[src/rtl/fix_pkg.sv]
// Shared constants and state type for the FIX byte tokenizer.
// Imported by the field buffer and the tokenizer top.
package fix_pkg;

  localparam logic [7:0]  SOH       = 8'h01;
  localparam logic [7:0]  EQ        = 8'h3D;
  localparam logic [7:0]  TAG_BEGIN = "8";
  localparam logic [15:0] TAG_CKSUM = "10";
  localparam logic [7:0]  SUM_BEGIN = TAG_BEGIN + EQ;

  localparam int MAX_TAG_DEF = 4;
  localparam int MAX_VAL_DEF = 32;

  typedef enum logic [2:0] {
    TAG_COL,
    TAG_EMIT,
    TAG_GAP,
    VAL_COL,
    VAL_EMIT,
    VAL_GAP,
    DISCARD
  } fix_state_e;

endpackage

[src/rtl/fix_field_buf.sv]
// Byte buffer for one FIX field: filled in order, replayed oldest first.
// A write while full sets the sticky overflow flag instead of storing.
module fix_field_buf
  import fix_pkg::*;
#(
  parameter int DEPTH = MAX_TAG_DEF,
  parameter int CW    = $clog2(DEPTH + 1)
) (
  input  logic          clk,
  input  logic          rst_n,
  input  logic          clr,
  input  logic          wr,
  input  logic [7:0]    wdata,
  input  logic          rd,
  output logic [7:0]    rdata,
  output logic [15:0]   head,
  output logic [CW-1:0] count,
  output logic          full,
  output logic          last,
  output logic          ovf
);

  localparam int PW = $clog2(DEPTH);

  logic [7:0]    mem [DEPTH];
  logic [PW-1:0] wr_ptr;
  logic [PW-1:0] rd_ptr;
  logic          store;

  assign full  = count == CW'(DEPTH);
  assign store = wr && !full && !clr;
  assign last  = (CW'(rd_ptr) + CW'(1)) == count;
  assign rdata = mem[rd_ptr];
  assign head  = {mem[1], mem[0]};

  always_ff @(posedge clk) begin
    if (store) mem[wr_ptr] <= wdata;
  end

  always_ff @(posedge clk or negedge rst_n) begin
    if (!rst_n) begin
      wr_ptr <= '0;
      rd_ptr <= '0;
      count  <= '0;
      ovf    <= 1'b0;
    end else if (clr) begin
      wr_ptr <= '0;
      rd_ptr <= '0;
      count  <= '0;
      ovf    <= 1'b0;
    end else begin
      if (wr && full) ovf <= 1'b1;
      if (store) begin
        wr_ptr <= wr_ptr + PW'(1);
        count  <= count + CW'(1);
      end
      if (rd) rd_ptr <= rd_ptr + PW'(1);
    end
  end

endmodule

[src/rtl/fix_parser_tokenizer.sv]
// FIX byte tokenizer: splits on '=' / SOH, replays each field as a
// gap-free burst and verifies the tag-10 checksum of every message.
module fix_parser_tokenizer
  import fix_pkg::*;
#(
  parameter int MAX_TAG = MAX_TAG_DEF,
  parameter int MAX_VAL = MAX_VAL_DEF
) (
  input  logic       clk,
  input  logic       rst_n,
  input  logic [7:0] data_i,
  input  logic       valid_i,
  output logic       ready_o,
  output logic [7:0] data_o,
  output logic       start_tag_o,
  output logic       start_value_o,
  output logic       msg_done_o,
  output logic       checksum_ok_o,
  output logic       err_o
);

  localparam int TW = $clog2(MAX_TAG + 1);
  localparam int VW = $clog2(MAX_VAL + 1);

  fix_state_e state, state_nx;

  logic          run, acc, is_soh, is_eq;
  logic          t_clr, t_wr, t_rd, t_full, t_last, t_ovf;
  logic          v_clr, v_wr, v_rd, v_full, v_last, v_ovf;
  logic [7:0]    t_rdata, v_rdata, v_wdata;
  logic [15:0]   t_head, v_head;
  logic [TW-1:0] t_cnt;
  logic [VW-1:0] v_cnt;

  logic [7:0] sum, snap, ck_ref, dig;
  logic [9:0] ck_num;
  logic       ck_bad, is_ck, is_dig;
  logic       tag_done, tag_8, tag_10;
  logic       unused_ok;

  assign is_soh = data_i == SOH;
  assign is_eq  = data_i == EQ;
  assign dig    = data_i - 8'h30;
  assign is_dig = dig < 8'd10;

  assign ready_o = run && (state == TAG_COL ||
                           state == VAL_COL ||
                           state == DISCARD);
  assign acc = valid_i && ready_o;

  assign tag_8  = t_cnt == TW'(1) && t_head[7:0] == TAG_BEGIN;
  assign tag_10 = t_cnt == TW'(2) &&
                  {t_head[7:0], t_head[15:8]} == TAG_CKSUM;
  assign tag_done = acc && state == TAG_COL &&
                    is_eq && t_cnt != '0;

  // An empty value is replaced by a single 00 byte.
  assign v_wdata = is_soh ? 8'h00 : data_i;

  assign unused_ok = ^{t_ovf, v_head};

  fix_field_buf #(.DEPTH(MAX_TAG), .CW(TW)) u_tag (
    .clk(clk), .rst_n(rst_n),
    .clr(t_clr), .wr(t_wr), .wdata(data_i), .rd(t_rd),
    .rdata(t_rdata), .head(t_head), .count(t_cnt),
    .full(t_full), .last(t_last), .ovf(t_ovf)
  );

  fix_field_buf #(.DEPTH(MAX_VAL), .CW(VW)) u_val (
    .clk(clk), .rst_n(rst_n),
    .clr(v_clr), .wr(v_wr), .wdata(v_wdata), .rd(v_rd),
    .rdata(v_rdata), .head(v_head), .count(v_cnt),
    .full(v_full), .last(v_last), .ovf(v_ovf)
  );

  always_ff @(posedge clk or negedge rst_n) begin
    if (!rst_n) begin
      state <= TAG_COL;
      run   <= 1'b0;
    end else begin
      state <= state_nx;
      run   <= 1'b1;
    end
  end

  always_comb begin
    state_nx = state;
    err_o    = 1'b0;
    t_clr    = 1'b0;
    t_wr     = 1'b0;
    t_rd     = 1'b0;
    v_clr    = 1'b0;
    v_wr     = 1'b0;
    v_rd     = 1'b0;
    unique case (state)
      TAG_COL: if (acc) begin
        if (is_soh) begin
          err_o = 1'b1;
          t_clr = 1'b1;
        end else if (is_eq) begin
          if (t_cnt == '0) begin
            err_o    = 1'b1;
            state_nx = DISCARD;
          end else begin
            state_nx = TAG_EMIT;
          end
        end else if (t_full) begin
          err_o    = 1'b1;
          t_clr    = 1'b1;
          state_nx = DISCARD;
        end else begin
          t_wr = 1'b1;
        end
      end
      TAG_EMIT: begin
        t_rd = 1'b1;
        if (t_last) state_nx = TAG_GAP;
      end
      TAG_GAP: begin
        t_clr    = 1'b1;
        state_nx = VAL_COL;
      end
      VAL_COL: if (acc) begin
        if (is_soh) begin
          if (v_cnt == '0) begin
            err_o = 1'b1;
            v_wr  = 1'b1;
          end
          state_nx = VAL_EMIT;
        end else begin
          // Overflow write only sets the sticky flag.
          v_wr = 1'b1;
          if (v_full) begin
            err_o    = 1'b1;
            state_nx = VAL_EMIT;
          end
        end
      end
      VAL_EMIT: begin
        v_rd = 1'b1;
        if (v_last) state_nx = VAL_GAP;
      end
      VAL_GAP: begin
        v_clr    = 1'b1;
        state_nx = v_ovf ? DISCARD : TAG_COL;
      end
      DISCARD: if (acc && is_soh) state_nx = TAG_COL;
      default: state_nx = TAG_COL;
    endcase
  end

  always_ff @(posedge clk or negedge rst_n) begin
    if (!rst_n) begin
      sum    <= '0;
      snap   <= '0;
      ck_ref <= '0;
      ck_num <= '0;
      ck_bad <= 1'b0;
      is_ck  <= 1'b0;
    end else begin
      if (acc)
        sum <= (tag_done && tag_8) ? SUM_BEGIN : sum + data_i;
      if (acc && is_soh) snap <= sum + data_i;
      // snap still holds the sum up to the SOH before "10=".
      if (tag_done) begin
        is_ck  <= tag_10;
        ck_ref <= snap;
        ck_num <= '0;
        ck_bad <= 1'b0;
      end else if (acc && state == VAL_COL && !is_soh) begin
        ck_num <= ck_num * 10'd10 + {2'b00, dig};
        ck_bad <= ck_bad | !is_dig;
      end
    end
  end

  always_comb begin
    data_o = 8'h00;
    if (state == TAG_EMIT) data_o = t_rdata;
    if (state == VAL_EMIT) data_o = v_rdata;
  end

  assign start_tag_o   = state == TAG_EMIT;
  assign start_value_o = state == VAL_EMIT;
  assign msg_done_o    = state == VAL_GAP && is_ck;
  assign checksum_ok_o = msg_done_o && !ck_bad &&
                         v_cnt == VW'(3) &&
                         ck_num == {2'b00, ck_ref};

endmodule
[config.mk]
export PLATFORM = ihp-sg13g2
export DESIGN_NAME = fix_parser_tokenizer
export DESIGN_NICKNAME = d
export VERILOG_FILES = /design/src/rtl/fix_pkg.sv /design/src/rtl/fix_field_buf.sv /design/src/rtl/fix_parser_tokenizer.sv
export SDC_FILE = /design/constraint.sdc
export NUM_CORES = 1
export LEC_CHECK = 0
export BUFFER_PORTS_ARGS = -buffer_cell sg13g2_buf_2
export CAP_MARGIN = 20
export CELL_PAD_IN_SITES_DETAIL_PLACEMENT = 0
export CELL_PAD_IN_SITES_GLOBAL_PLACEMENT = 1
export CORE_AREA = 20 20 284 287
export DETAILED_ROUTE_END_ITERATION = 16
export DIE_AREA = 0 0 304 307
export GPL_ROUTABILITY_DRIVEN = 0
export MAX_ROUTING_LAYER = Metal4
export PLACE_DENSITY_LB_ADDON = 0.1
export SYNTH_ARGS = -nofsm -noshare
export SYNTH_HDL_FRONTEND = slang
export SYNTH_SLANG_ARGS = --single-unit
export TNS_END_PERCENT = 10
[constraint.sdc]
create_clock -name clk -period 2.7 [get_ports clk]
set_clock_uncertainty 0.2 [all_clocks]
set_input_delay 0.81 -clock clk [delete_from_list [all_inputs] [get_ports clk]]
set_output_delay 0.81 -clock clk [all_outputs]
set_load 0.02 [all_outputs]
==> flow_summary.toml, run 1 <==
[setup_path]
worst_setup_end_kind = "output port"
max_stage_delay_ns = 0.26
critical_path.top_delay_family = "simple AND/OR/NAND/NOR gates"
required_ns = 1.69
path_max_fanout = 3
timing.reg2reg.setup_slack_ns = 0.45
worst_path_cell_chain = "buf_16, buf_1, or4_1, nor4_2, buf_2, xnor2_1, o21ai_1, and2_2, buf_8"
timing.critical_path.buf_inv = 4
crit_arrival_ns = 1.81
slowest_stage = "or4_1"
category_of_the_worst_setup_path_launch_point = "input pin"
timing_worst_setup_path_type = "in -> out"

[final_layout]
final_design_area_no_fill_um2 = 39300
final.fill_count = 3493
insertedDiodeCount = 0
mostFrequentLayoutCell = "dfrbpq_1"
final_core_util_pct = 57.1
register_area_um2 = 17200
final_cell_mix = "dfrbpq_1 (351), tiehi (289), mux2_1 (204), nand2_1 (168), o21ai_1 (165)"
final_layout_size_suffix_gt1_share_pct = 11.2
final_cells = 2014
finish.net_count = 2023
multi_input_gate_area_um2 = 14200
layout-area-overhead-vs-synth_pct = 16.1

[logic_synthesis]
synth_seq_area_share_pct = 51.0
ys_types = 41
synth_seq_cells = 352
post_synthesis_mean_instance_area_um2 = 21.1
dominantRegCellSynth = "dfrbpq_1"
syn_area_um2 = 33800
ys_warn_count = 1
postSynthCellCount = 1600

[sta]
finalSetupTns_ns = -0.142
worstMarginPinSlew_ns = 0.676
drv_fanout = 0
timing.final.crit_period_ns = 2.82
count_of_final_hold_check_violations = 0
relSlewSlack_pct = 73.1
final_max_slew_viol_count = 0
final.hold.worst_slack_ns = 0.0812
rsz0062_at_grt = "yes"
timing.final.setup_violations = 4
layout_setup_ws_ns = -0.122
layout_worst_path_cycle_share_pct = 105
timing.fmax_mhz = 354

[drt]
drtIter0Drc = 497
drtPass1Iterations = 4
post-route-drc-count = 0
vias_post_dr = 12227
drt-vias-per-instance = 6.07
antenna_left = 0
routed_wirelength_mm = 61.0
route.detailed.wl_per_inst_um = 30.3

[cts]
clock_tree.root_cell = "buf_8"
clk_path_buf_depth = 3
tritoncts = "built"
worstSkewPairLatency_ns = 0.33
tritoncts.num_buffers = 53
cts_max_level = 3
tritoncts_num_sinks = 352
clk_pin_slew_ns = 0.03

[place]
place_ws_ns = -0.265
numPlacedInstances = 1954
dpl.hpwl_mm = 46.3
io_buffers = 24
instance_area_at_placement_um2 = 36400

[hold_path]
hold_class = "reg -> reg"

[flow_run]
drv_cap = 0

[global_routing]
grt-ovfl-total = 0
antenna_found_initial = 0
grt_start_max_net_pins = 9
global_route_wire_length_before_repair_mm = 93.6
global_route.usage.total_pct = 11.9
first_global_vias = 13047

[die]
coreArea_um2 = 68700
floorplan.tapcells = 0
floorplan.io_pins = 25
vertical_die_dimension_um = 307
floorplan.rows = 69
start_util_pct = 49.2
dieWidth_um = 304
die_area_um2 = 93300

[outcome]
outcome = "finished, violations left"
violations = "negative setup slack"

[power]
power.density_nw_per_um2 = 426
p_leak_nw = 2110
largest_vdd_supply_drop_uv = 11100
design_power_total_mw = 16.7
[cell type report]
| cell class | count | area share, % |
|---|---|---|
| flip-flops and latches | 352 | 43.9 |
| tie cells | 289 | 5.34 |
| multi-input cells | 1021 | 36.0 |
| clock buffers | 57 | 6.08 |
| inverters | 25 | 0.351 |
| repair buffers | 270 | 8.28 |
[per-layer routing]
layer / part of all wire (%) / routed length, um / GRT usage (%) / vias up
Metal1: - / - / - / 6483
Metal2: 52 / 31700 / 20.3 / 5607
Metal3: 47 / 28500 / 14.5 / 137
Metal4: 1.5 / 893 / 0.0964 / 0
Metal5: 0 / 0 / - / -
[final timing paths]
path                                                start                           to  cells after the start
worst max-delay path                            data_i[5]                        err_o                      9
worst min-delay path            u_val.mem[6][0]$_DFFE_PP_    u_val.mem[6][0]$_DFFE_PP_                      2
worst max register to register      ck_num[2]$_DFFE_PN0P_        ck_num[8]$_DFFE_PN0P_                     10
worst min register to register  u_val.mem[6][0]$_DFFE_PP_    u_val.mem[6][0]$_DFFE_PP_                      2
max in group asynchronous                           rst_n  u_val.wr_ptr[3]$_DFFE_PN0P_                      3
min in group asynchronous                           rst_n           sum[1]$_DFFE_PN0P_                      2
[cells in the mapped netlist (10+ instances only)]
cell type | number | area (um2)
nand3_1 | 26 | 236
dfrbpq_1 | 352 | 17200
buf_8 | 28 | 660
inv_1 | 24 | 131
mux4_1 | 88 | 3350
nor2_1 | 52 | 377
nor3_1 | 13 | 118
buf_2 | 32 | 290
buf_4 | 40 | 581
a21o_1 | 19 | 241
or2_1 | 13 | 118
nor4_1 | 11 | 120
xnor2_1 | 50 | 726
a21oi_1 | 35 | 318
and2_1 | 20 | 181
nand2_1 | 168 | 1220
o21ai_1 | 165 | 1500
nand4_1 | 20 | 218
nand2b_1 | 18 | 163
nand2_2 | 19 | 207
nor2b_1 | 26 | 236
xor2_1 | 20 | 290
buf_1 | 98 | 711
mux2_1 | 204 | 3700
a22oi_1 | 10 | 108
[what timing repair did]
action | in CTS | in global routing
endpoints found under the setup margin | 10 | 10
resized for setup | 41 | 9
setup buffers | 3 | 0
hold buffers | 0 | 0
pin swaps | 5 | 6
[tightest hold or removal path, cell delays in order, from the launching register on]
cell and delay, ns:
dfrbpq_1 0.17, nand2_1 0.04, o21ai_1 0.04
[cells by family (layout without fill, tap and decap cells)]
logic type      after synthesis  in the layout  synth area share, %
mux                         292            292                 20.9
xor+xnor                     70             70                 3.00
simple gates                423            423                 11.0
buf+inv                     226            352                 7.44
compound gates              236            236                 6.70
other cells                   1            289               0.0215
flops                       352            352                 51.0
[registers in the layout, indices dropped and copies added (netlist names), 6 cells and up]
| name | cells |
|---|---|
| ck_num | 10 |
| u_val.count | 6 |
| snap | 8 |
| u_tag.mem | 32 |
| u_val.mem | 256 |
| sum | 8 |
| ck_ref | 8 |
[where the power goes]
part	total (mW)	internal [mW]	switching, mW
combinational	4.16	2.31	1.84
clock	4.34	2.81	1.53
sequential	8.25	7.90	0.347
total	16.7	13.0	3.72
No activity file was read; power rests on OpenSTA's default activity.
==> inputs of run 2 (changes only) <==
Settings changed: SETUP_SLACK_MARGIN from default to 0.2.
==> flow_summary.toml, run 2 (synthesis gave the netlist of run 1 again) <==
[cts]
clk_pin_slew_ns = 0.03
cts_max_level = 3
cts.hold.buffers_added = 0
clk_path_buf_depth = 3
clock_tree.root_cell = "buf_8"
worstSkewPairLatency_ns = 0.33
tritoncts = "built"
tritoncts.num_buffers = 53
tritoncts_num_sinks = 352

[die]
floorplan.io_pins = 25
die_area_um2 = 93300
dieWidth_um = 304
vertical_die_dimension_um = 307
floorplan.rows = 69
floorplan.tapcells = 0
coreArea_um2 = 68700
start_util_pct = 49.2

[power]
design_power_total_mw = 16.8
power.density_nw_per_um2 = 429
p_leak_nw = 2100
largest_vdd_supply_drop_uv = 7380

[final_layout]
final_design_area_no_fill_um2 = 39300
layout-area-overhead-vs-synth_pct = 16.1
finish.net_count = 2029
largest_registers = "u_val.mem (256), u_tag.mem (32), ck_num (10)"
regMostFlops = "u_val.mem"
final_layout_size_suffix_gt1_share_pct = 11.8
mostFrequentLayoutCell = "dfrbpq_1"
insertedDiodeCount = 0
final_cell_mix = "dfrbpq_1 (347), tiehi (289), mux2_1 (204), nand2_1 (168), o21ai_1 (165)"
largest_register_ffs = 256

[sta]
worstMarginPinSlew_ns = 0.667
timing.final.setup_violations = 8
relSlewSlack_pct = 73.4
count_of_final_hold_check_violations = 0
timing.final.crit_period_ns = 2.86
finalSetupTns_ns = -0.493
layout_setup_ws_ns = -0.163
drv_fanout = 0
final_max_slew_viol_count = 0
final.hold.worst_slack_ns = 0.0831
layout_worst_path_cycle_share_pct = 106
rsz0062_at_grt = "yes"
timing.fmax_mhz = 349

[hold_path]
hold_class = "reg -> reg"

[drt]
post-route-drc-count = 0
antenna_left = 0
drtIter0Drc = 571
drt-vias-per-instance = 6.08
route.detailed.wl_per_inst_um = 30.4
drtPass1Iterations = 4
routed_wirelength_mm = 61.4
vias_post_dr = 12285

[setup_path]
path_max_fanout = 5
required_ns = 1.69
timing_worst_setup_path_type = "in -> out"
slowest_stage = "or4_1"
max_stage_delay_ns = 0.28
crit_arrival_ns = 1.85
worst_path_cell_chain = "buf_2, buf_1, or4_1, nor4_2, xnor2_1, o21ai_1, and2_2, buf_8"
category_of_the_worst_setup_path_launch_point = "input pin"
worst_setup_end_kind = "output port"

[outcome]
violations = "negative setup slack"
outcome = "finished, violations left"

[place]
place_ws_ns = -0.219
instance_area_at_placement_um2 = 36200
io_buffers = 24
dpl.hpwl_mm = 46.4

[global_routing]
first_global_vias = 13189
global_route.usage.total_pct = 11.9
global_route_wire_length_before_repair_mm = 93.9
grt-ovfl-total = 0
grt_start_max_net_pins = 9
antenna_found_initial = 0

[flow_run]
drv_cap = 0
-- run 2: cell count changes in the layout (fill, tap and decap cells not counted), sizes merged --
cell  previous run  this run
buf            327       333
-- run 2: path summary, 6_finish.rpt --
kind                                            startpoint                    endpoint  slack (ns)  depth (start not counted)
min in group asynchronous                            rst_n         snap[2]$_DFFE_PN0P_        0.52                          1
worst min register to register  u_val.mem[27][4]$_DFFE_PP_  u_val.mem[27][4]$_DFFE_PP_        0.08                          2
worst max-delay path                             data_i[2]                       err_o       -0.16                          8
worst max register to register        state[1]$_DFFE_PN0P_  u_val.mem[23][2]$_DFFE_PP_        0.48                         11
worst min-delay path            u_val.mem[27][4]$_DFFE_PP_  u_val.mem[27][4]$_DFFE_PP_        0.08                          2
max in group asynchronous                            rst_n  u_tag.count[0]$_DFFE_PN0P_        1.29                          3
-- run 2: through the flow --
stage / cells / util [%]
2_1_floorplan: 1888 / -
3_3_place_gp: 1953 / 52.7
3_5_place_dp: 1953 / 52.7
4_1_cts: 2012 / 56.6
5_1_grt: 2020 / 57.1
6_report: 2020 / 57.1
-- run 2: power by group --
part | internal [mW] | switching (mW)
logic | 2.38 | 1.83
registers | 7.91 | 0.364
clock network | 2.81 | 1.53
-- run 2: per-layer routing --
| layer | global-route usage, % | up-vias | routed length (um) |
|---|---|---|---|
| Metal4 | 0 | 0 | 791 |
| Metal5 | - | - | 0 |
| Metal3 | 14.5 | 131 | 28300 |
| Metal2 | 20.4 | 5666 | 32300 |
| Metal1 | - | 6488 | - |
-- run 2: final cells by class --
type                            count  area (um2)
Tie cell                          289        2100
Fill cell                        3507       29500
Sequential cell                   352       17300
Multi-Input combinational cell   1021       14200
Clock buffer                       57        2390
Inverter                           25         140
Timing Repair Buffer              276        3240
-- run 2: worst max-delay path, delay by kind of cell --
kind                      cells  cell delay, ns
xor gates and xnor gates      1            0.10
AOI/OAI and AO/OA             1            0.09
buffers and inverters         3            0.24
and+or+nand+nor               3            0.60
-- run 2: repair_timing --
item,in CTS,in global routing
hold endpoints to repair,0,0
setup buffers,2,8
resized for setup,39,36
endpoints found under the setup margin,11,55
pin swaps,8,20
==> inputs of run 3 (changes only) <==
Settings changed: ABC_AREA from default to 1, CORE_AREA 20 20 284 287 to 20 20 279 282, DIE_AREA 0 0 304 307 to 0 0 299 302.
==> flow_summary.toml, run 3 <==
[logic_synthesis]
synthMostInstantiatedCell = "nand2_1"
dominantRegCellSynth = "dfrbpq_1"
ys_warn_count = 1
syn_area_um2 = 32600
synth_seq_cells = 352
post_synthesis_mean_instance_area_um2 = 15.5
synth_area_leader_cell = "dfrbpq_1"
ys_types = 33
synth_top_area_share_pct = 52.9
synth_seq_area_share_pct = 52.9
postSynthCellCount = 2103
ys_top_cells_by_count = "nand2_1 (467), o21ai_1 (360), dfrbpq_1 (352)"
ys_top_cells_by_area = "dfrbpq_1 (53%), nand2_1 (10%), o21ai_1 (10%)"

[sta]
timing.final.setup_violations = 8
layout_worst_path_cycle_share_pct = 105
worstMarginPinSlew_ns = 0.374
layout_setup_ws_ns = -0.123
drv_fanout = 0
relSlewSlack_pct = 85.1
rsz0062_at_grt = "yes"
count_of_final_hold_check_violations = 0
timing.final.crit_period_ns = 2.82
timing.fmax_mhz = 354
finalSetupTns_ns = -0.621
final_max_slew_viol_count = 0

[drt]
antenna_left = 0
drt-vias-per-instance = 5.88
drtIter0Drc = 787
drtPass1Iterations = 5
route.detailed.wl_per_inst_um = 26.6
post-route-drc-count = 0
vias_post_dr = 15134
routed_wirelength_mm = 68.5

[power]
power.net_switching_mw = 4.36
netSwitchingFraction_pct = 25.7
power.share.combinational_pct = 24.1
share_clk_of_total_power_pct = 25.7
p_int_mw = 12.6
p_leak_nw = 1950
power.density_nw_per_um2 = 442
largest_vdd_supply_drop_uv = 10900
seq_power_share_pct = 50.2
design_power_total_mw = 16.9

[final_layout]
largest_registers = "u_val.mem (256), u_tag.mem (32), ck_num (10)"
final.fill_count = 3684
largest_register_ffs = 256
layout-area-overhead-vs-synth_pct = 17.4
final_layout_size_suffix_gt1_share_pct = 8.94
final_cell_mix = "nand2_1 (466), o21ai_1 (360), dfrbpq_1 (349), tiehi (289), buf_1 (198)"
regMostFlops = "u_val.mem"
final_cells = 2574
final_design_area_no_fill_um2 = 38300
mostFrequentLayoutCell = "nand2_1"
finish.net_count = 2583
insertedDiodeCount = 0

[global_routing]
first_global_vias = 15503
grt_start_max_net_pins = 9
grt-ovfl-total = 0
global_route_wire_length_before_repair_mm = 104
antenna_found_initial = 0
global_route.usage.total_pct = 13.6

[place]
instance_area_at_placement_um2 = 35600
dpl.hpwl_mm = 52.4
numPlacedInstances = 2509
io_buffers = 24

[die]
floorplan.io_pins = 25
vertical_die_dimension_um = 302
floorplan.rows = 68
coreArea_um2 = 66500
floorplan.tapcells = 0
die_area_um2 = 90300
start_util_pct = 49.0
dieWidth_um = 299

[setup_path]
path_max_fanout = 8
required_ns = 1.69
max_stage_delay_ns = 0.19
category_of_the_worst_setup_path_launch_point = "flop"
critical_path.top_delay_family = "buffers and inverters"
timing.critical_path.buf_inv = 6
worst_path_cell_chain = "buf_8, nand2_2, inv_2, buf_8, buf_16, a22oi_1, o21ai_1, and2_1, o21ai_1, nand3_1, nand3_1, buf_4, nand2b_1, buf_2"
slowest_stage = "dfrbpq_2"
crit_arrival_ns = 1.81
worst_setup_end_kind = "output port"
timing_worst_setup_path_type = "reg -> out"

[cts]
clock_tree.root_cell = "buf_8"
clk_path_buf_depth = 3
tritoncts_num_sinks = 352
worstSkewPairLatency_ns = 0.33
tritoncts = "built"
clk_pin_slew_ns = 0.03
tritoncts.num_buffers = 53
cts_max_level = 3

[hold_path]
hold_class = "reg -> reg"

[outcome]
outcome = "finished, violations left"
violations = "negative setup slack"

[flow_run]
drv_cap = 0
## run 3: changes by cell type after synthesis, sizes merged, moves of 23 or more
cell | before | now
a21oi | 35 | 76
mux4 | 88 | 0
inv | 25 | 93
nor3 | 15 | 38
nand2b | 20 | 133
o21ai | 165 | 360
nand2 | 187 | 474
mux2 | 204 | 4
a22oi | 10 | 35
nand3 | 26 | 173
## run 3: power by group through the flow
| stage | logic [mW] | clock network, mW | registers (mW) |
|---|---|---|---|
| after global routing | 4.52 | 4.56 | 8.55 |
| final | 4.07 | 4.35 | 8.49 |
| after CTS | 3.98 | 4.39 | 8.51 |
| after detailed placement | 3.82 | 0 | 8.56 |
| after global placement | 3.77 | 0 | 8.54 |
| after floorplan | 2.78 | 0 | 8.34 |
## run 3: worst paths after layout
check                                             from                   endpoint  slack [ns]  cells after the start
setup / recovery           u_val.rd_ptr[1]$_DFFE_PN0P_                  data_o[7]       -0.12                     14
hold / removal                   u_val.ovf$_DFFE_PN0P_      u_val.ovf$_DFFE_PN0P_        0.08                      2
max in group asynchronous                        rst_n      ck_num[1]$_DFFE_PN0P_        1.20                      3
hold reg to reg                  u_val.ovf$_DFFE_PN0P_      u_val.ovf$_DFFE_PN0P_        0.08                      2
min in group asynchronous                        rst_n         sum[7]$_DFFE_PN0P_        0.54                      1
setup reg to reg                  state[1]$_DFFE_PN0P_  u_val.mem[3][6]$_DFFE_PP_        0.48                     14
## run 3: cells by family after synthesis
group                  after synthesis  share of synthesized area (%)
AO/OA/AOI/OAI                      492                           14.2
buffers and inverters              294                           7.88
XOR/XNOR                            44                           1.96
AND/OR/NAND/NOR                    916                           22.8
other                                1                         0.0223
flip-flops                         352                           52.9
multiplexers                         4                          0.223
## run 3: tightest hold or removal path, cell delays in order, from the launching register on
cell	delay, ns
dfrbpq_1	0.18
a21oi_1	0.04
nor2_1	0.03
## run 3: timing repair
| item | CTS | global route |
|---|---|---|
| hold buffers | 0 | 0 |
| setup buffers | 0 | 8 |
| pin swaps | 20 | 9 |
| setup endpoints to repair | 10 | 10 |
| gates resized for setup | 45 | 7 |
## run 3: layer usage
metal | wire length [um] | global-route usage [%] | vias up
Metal1 | - | - | 7902
Metal2 | 34100 | 22.9 | 6947
Metal3 | 32500 | 17.0 | 285
Metal4 | 1880 | 0.0770 | 0
Metal5 | 0 | - | -
## run 3: layout make-up
class                   instances  area (um2)  area share [%]
clock buffers                  57        2390            6.24
flip-flops and latches        352       17200            45.0
multi-input cells            1456       12800            33.5
inverters                      93         579            1.51
tie cells                     289        2100            5.48
repair buffers                327        3150            8.22
## run 3: through the flow
step / utilization [%] / setup WS (ns) / hold WS (ns)
6_report: 57.6 / -0.123 / 0.0819
5_1_grt: 57.6 / -0.262 / 0.0918
4_1_cts: 57.4 / -0.175 / 0.0844
3_5_place_dp: 53.5 / -0.0222 / 0.0760
3_3_place_gp: 53.5 / -0.0423 / 0.0747
2_1_floorplan: - / 0.0404 / 0.0618
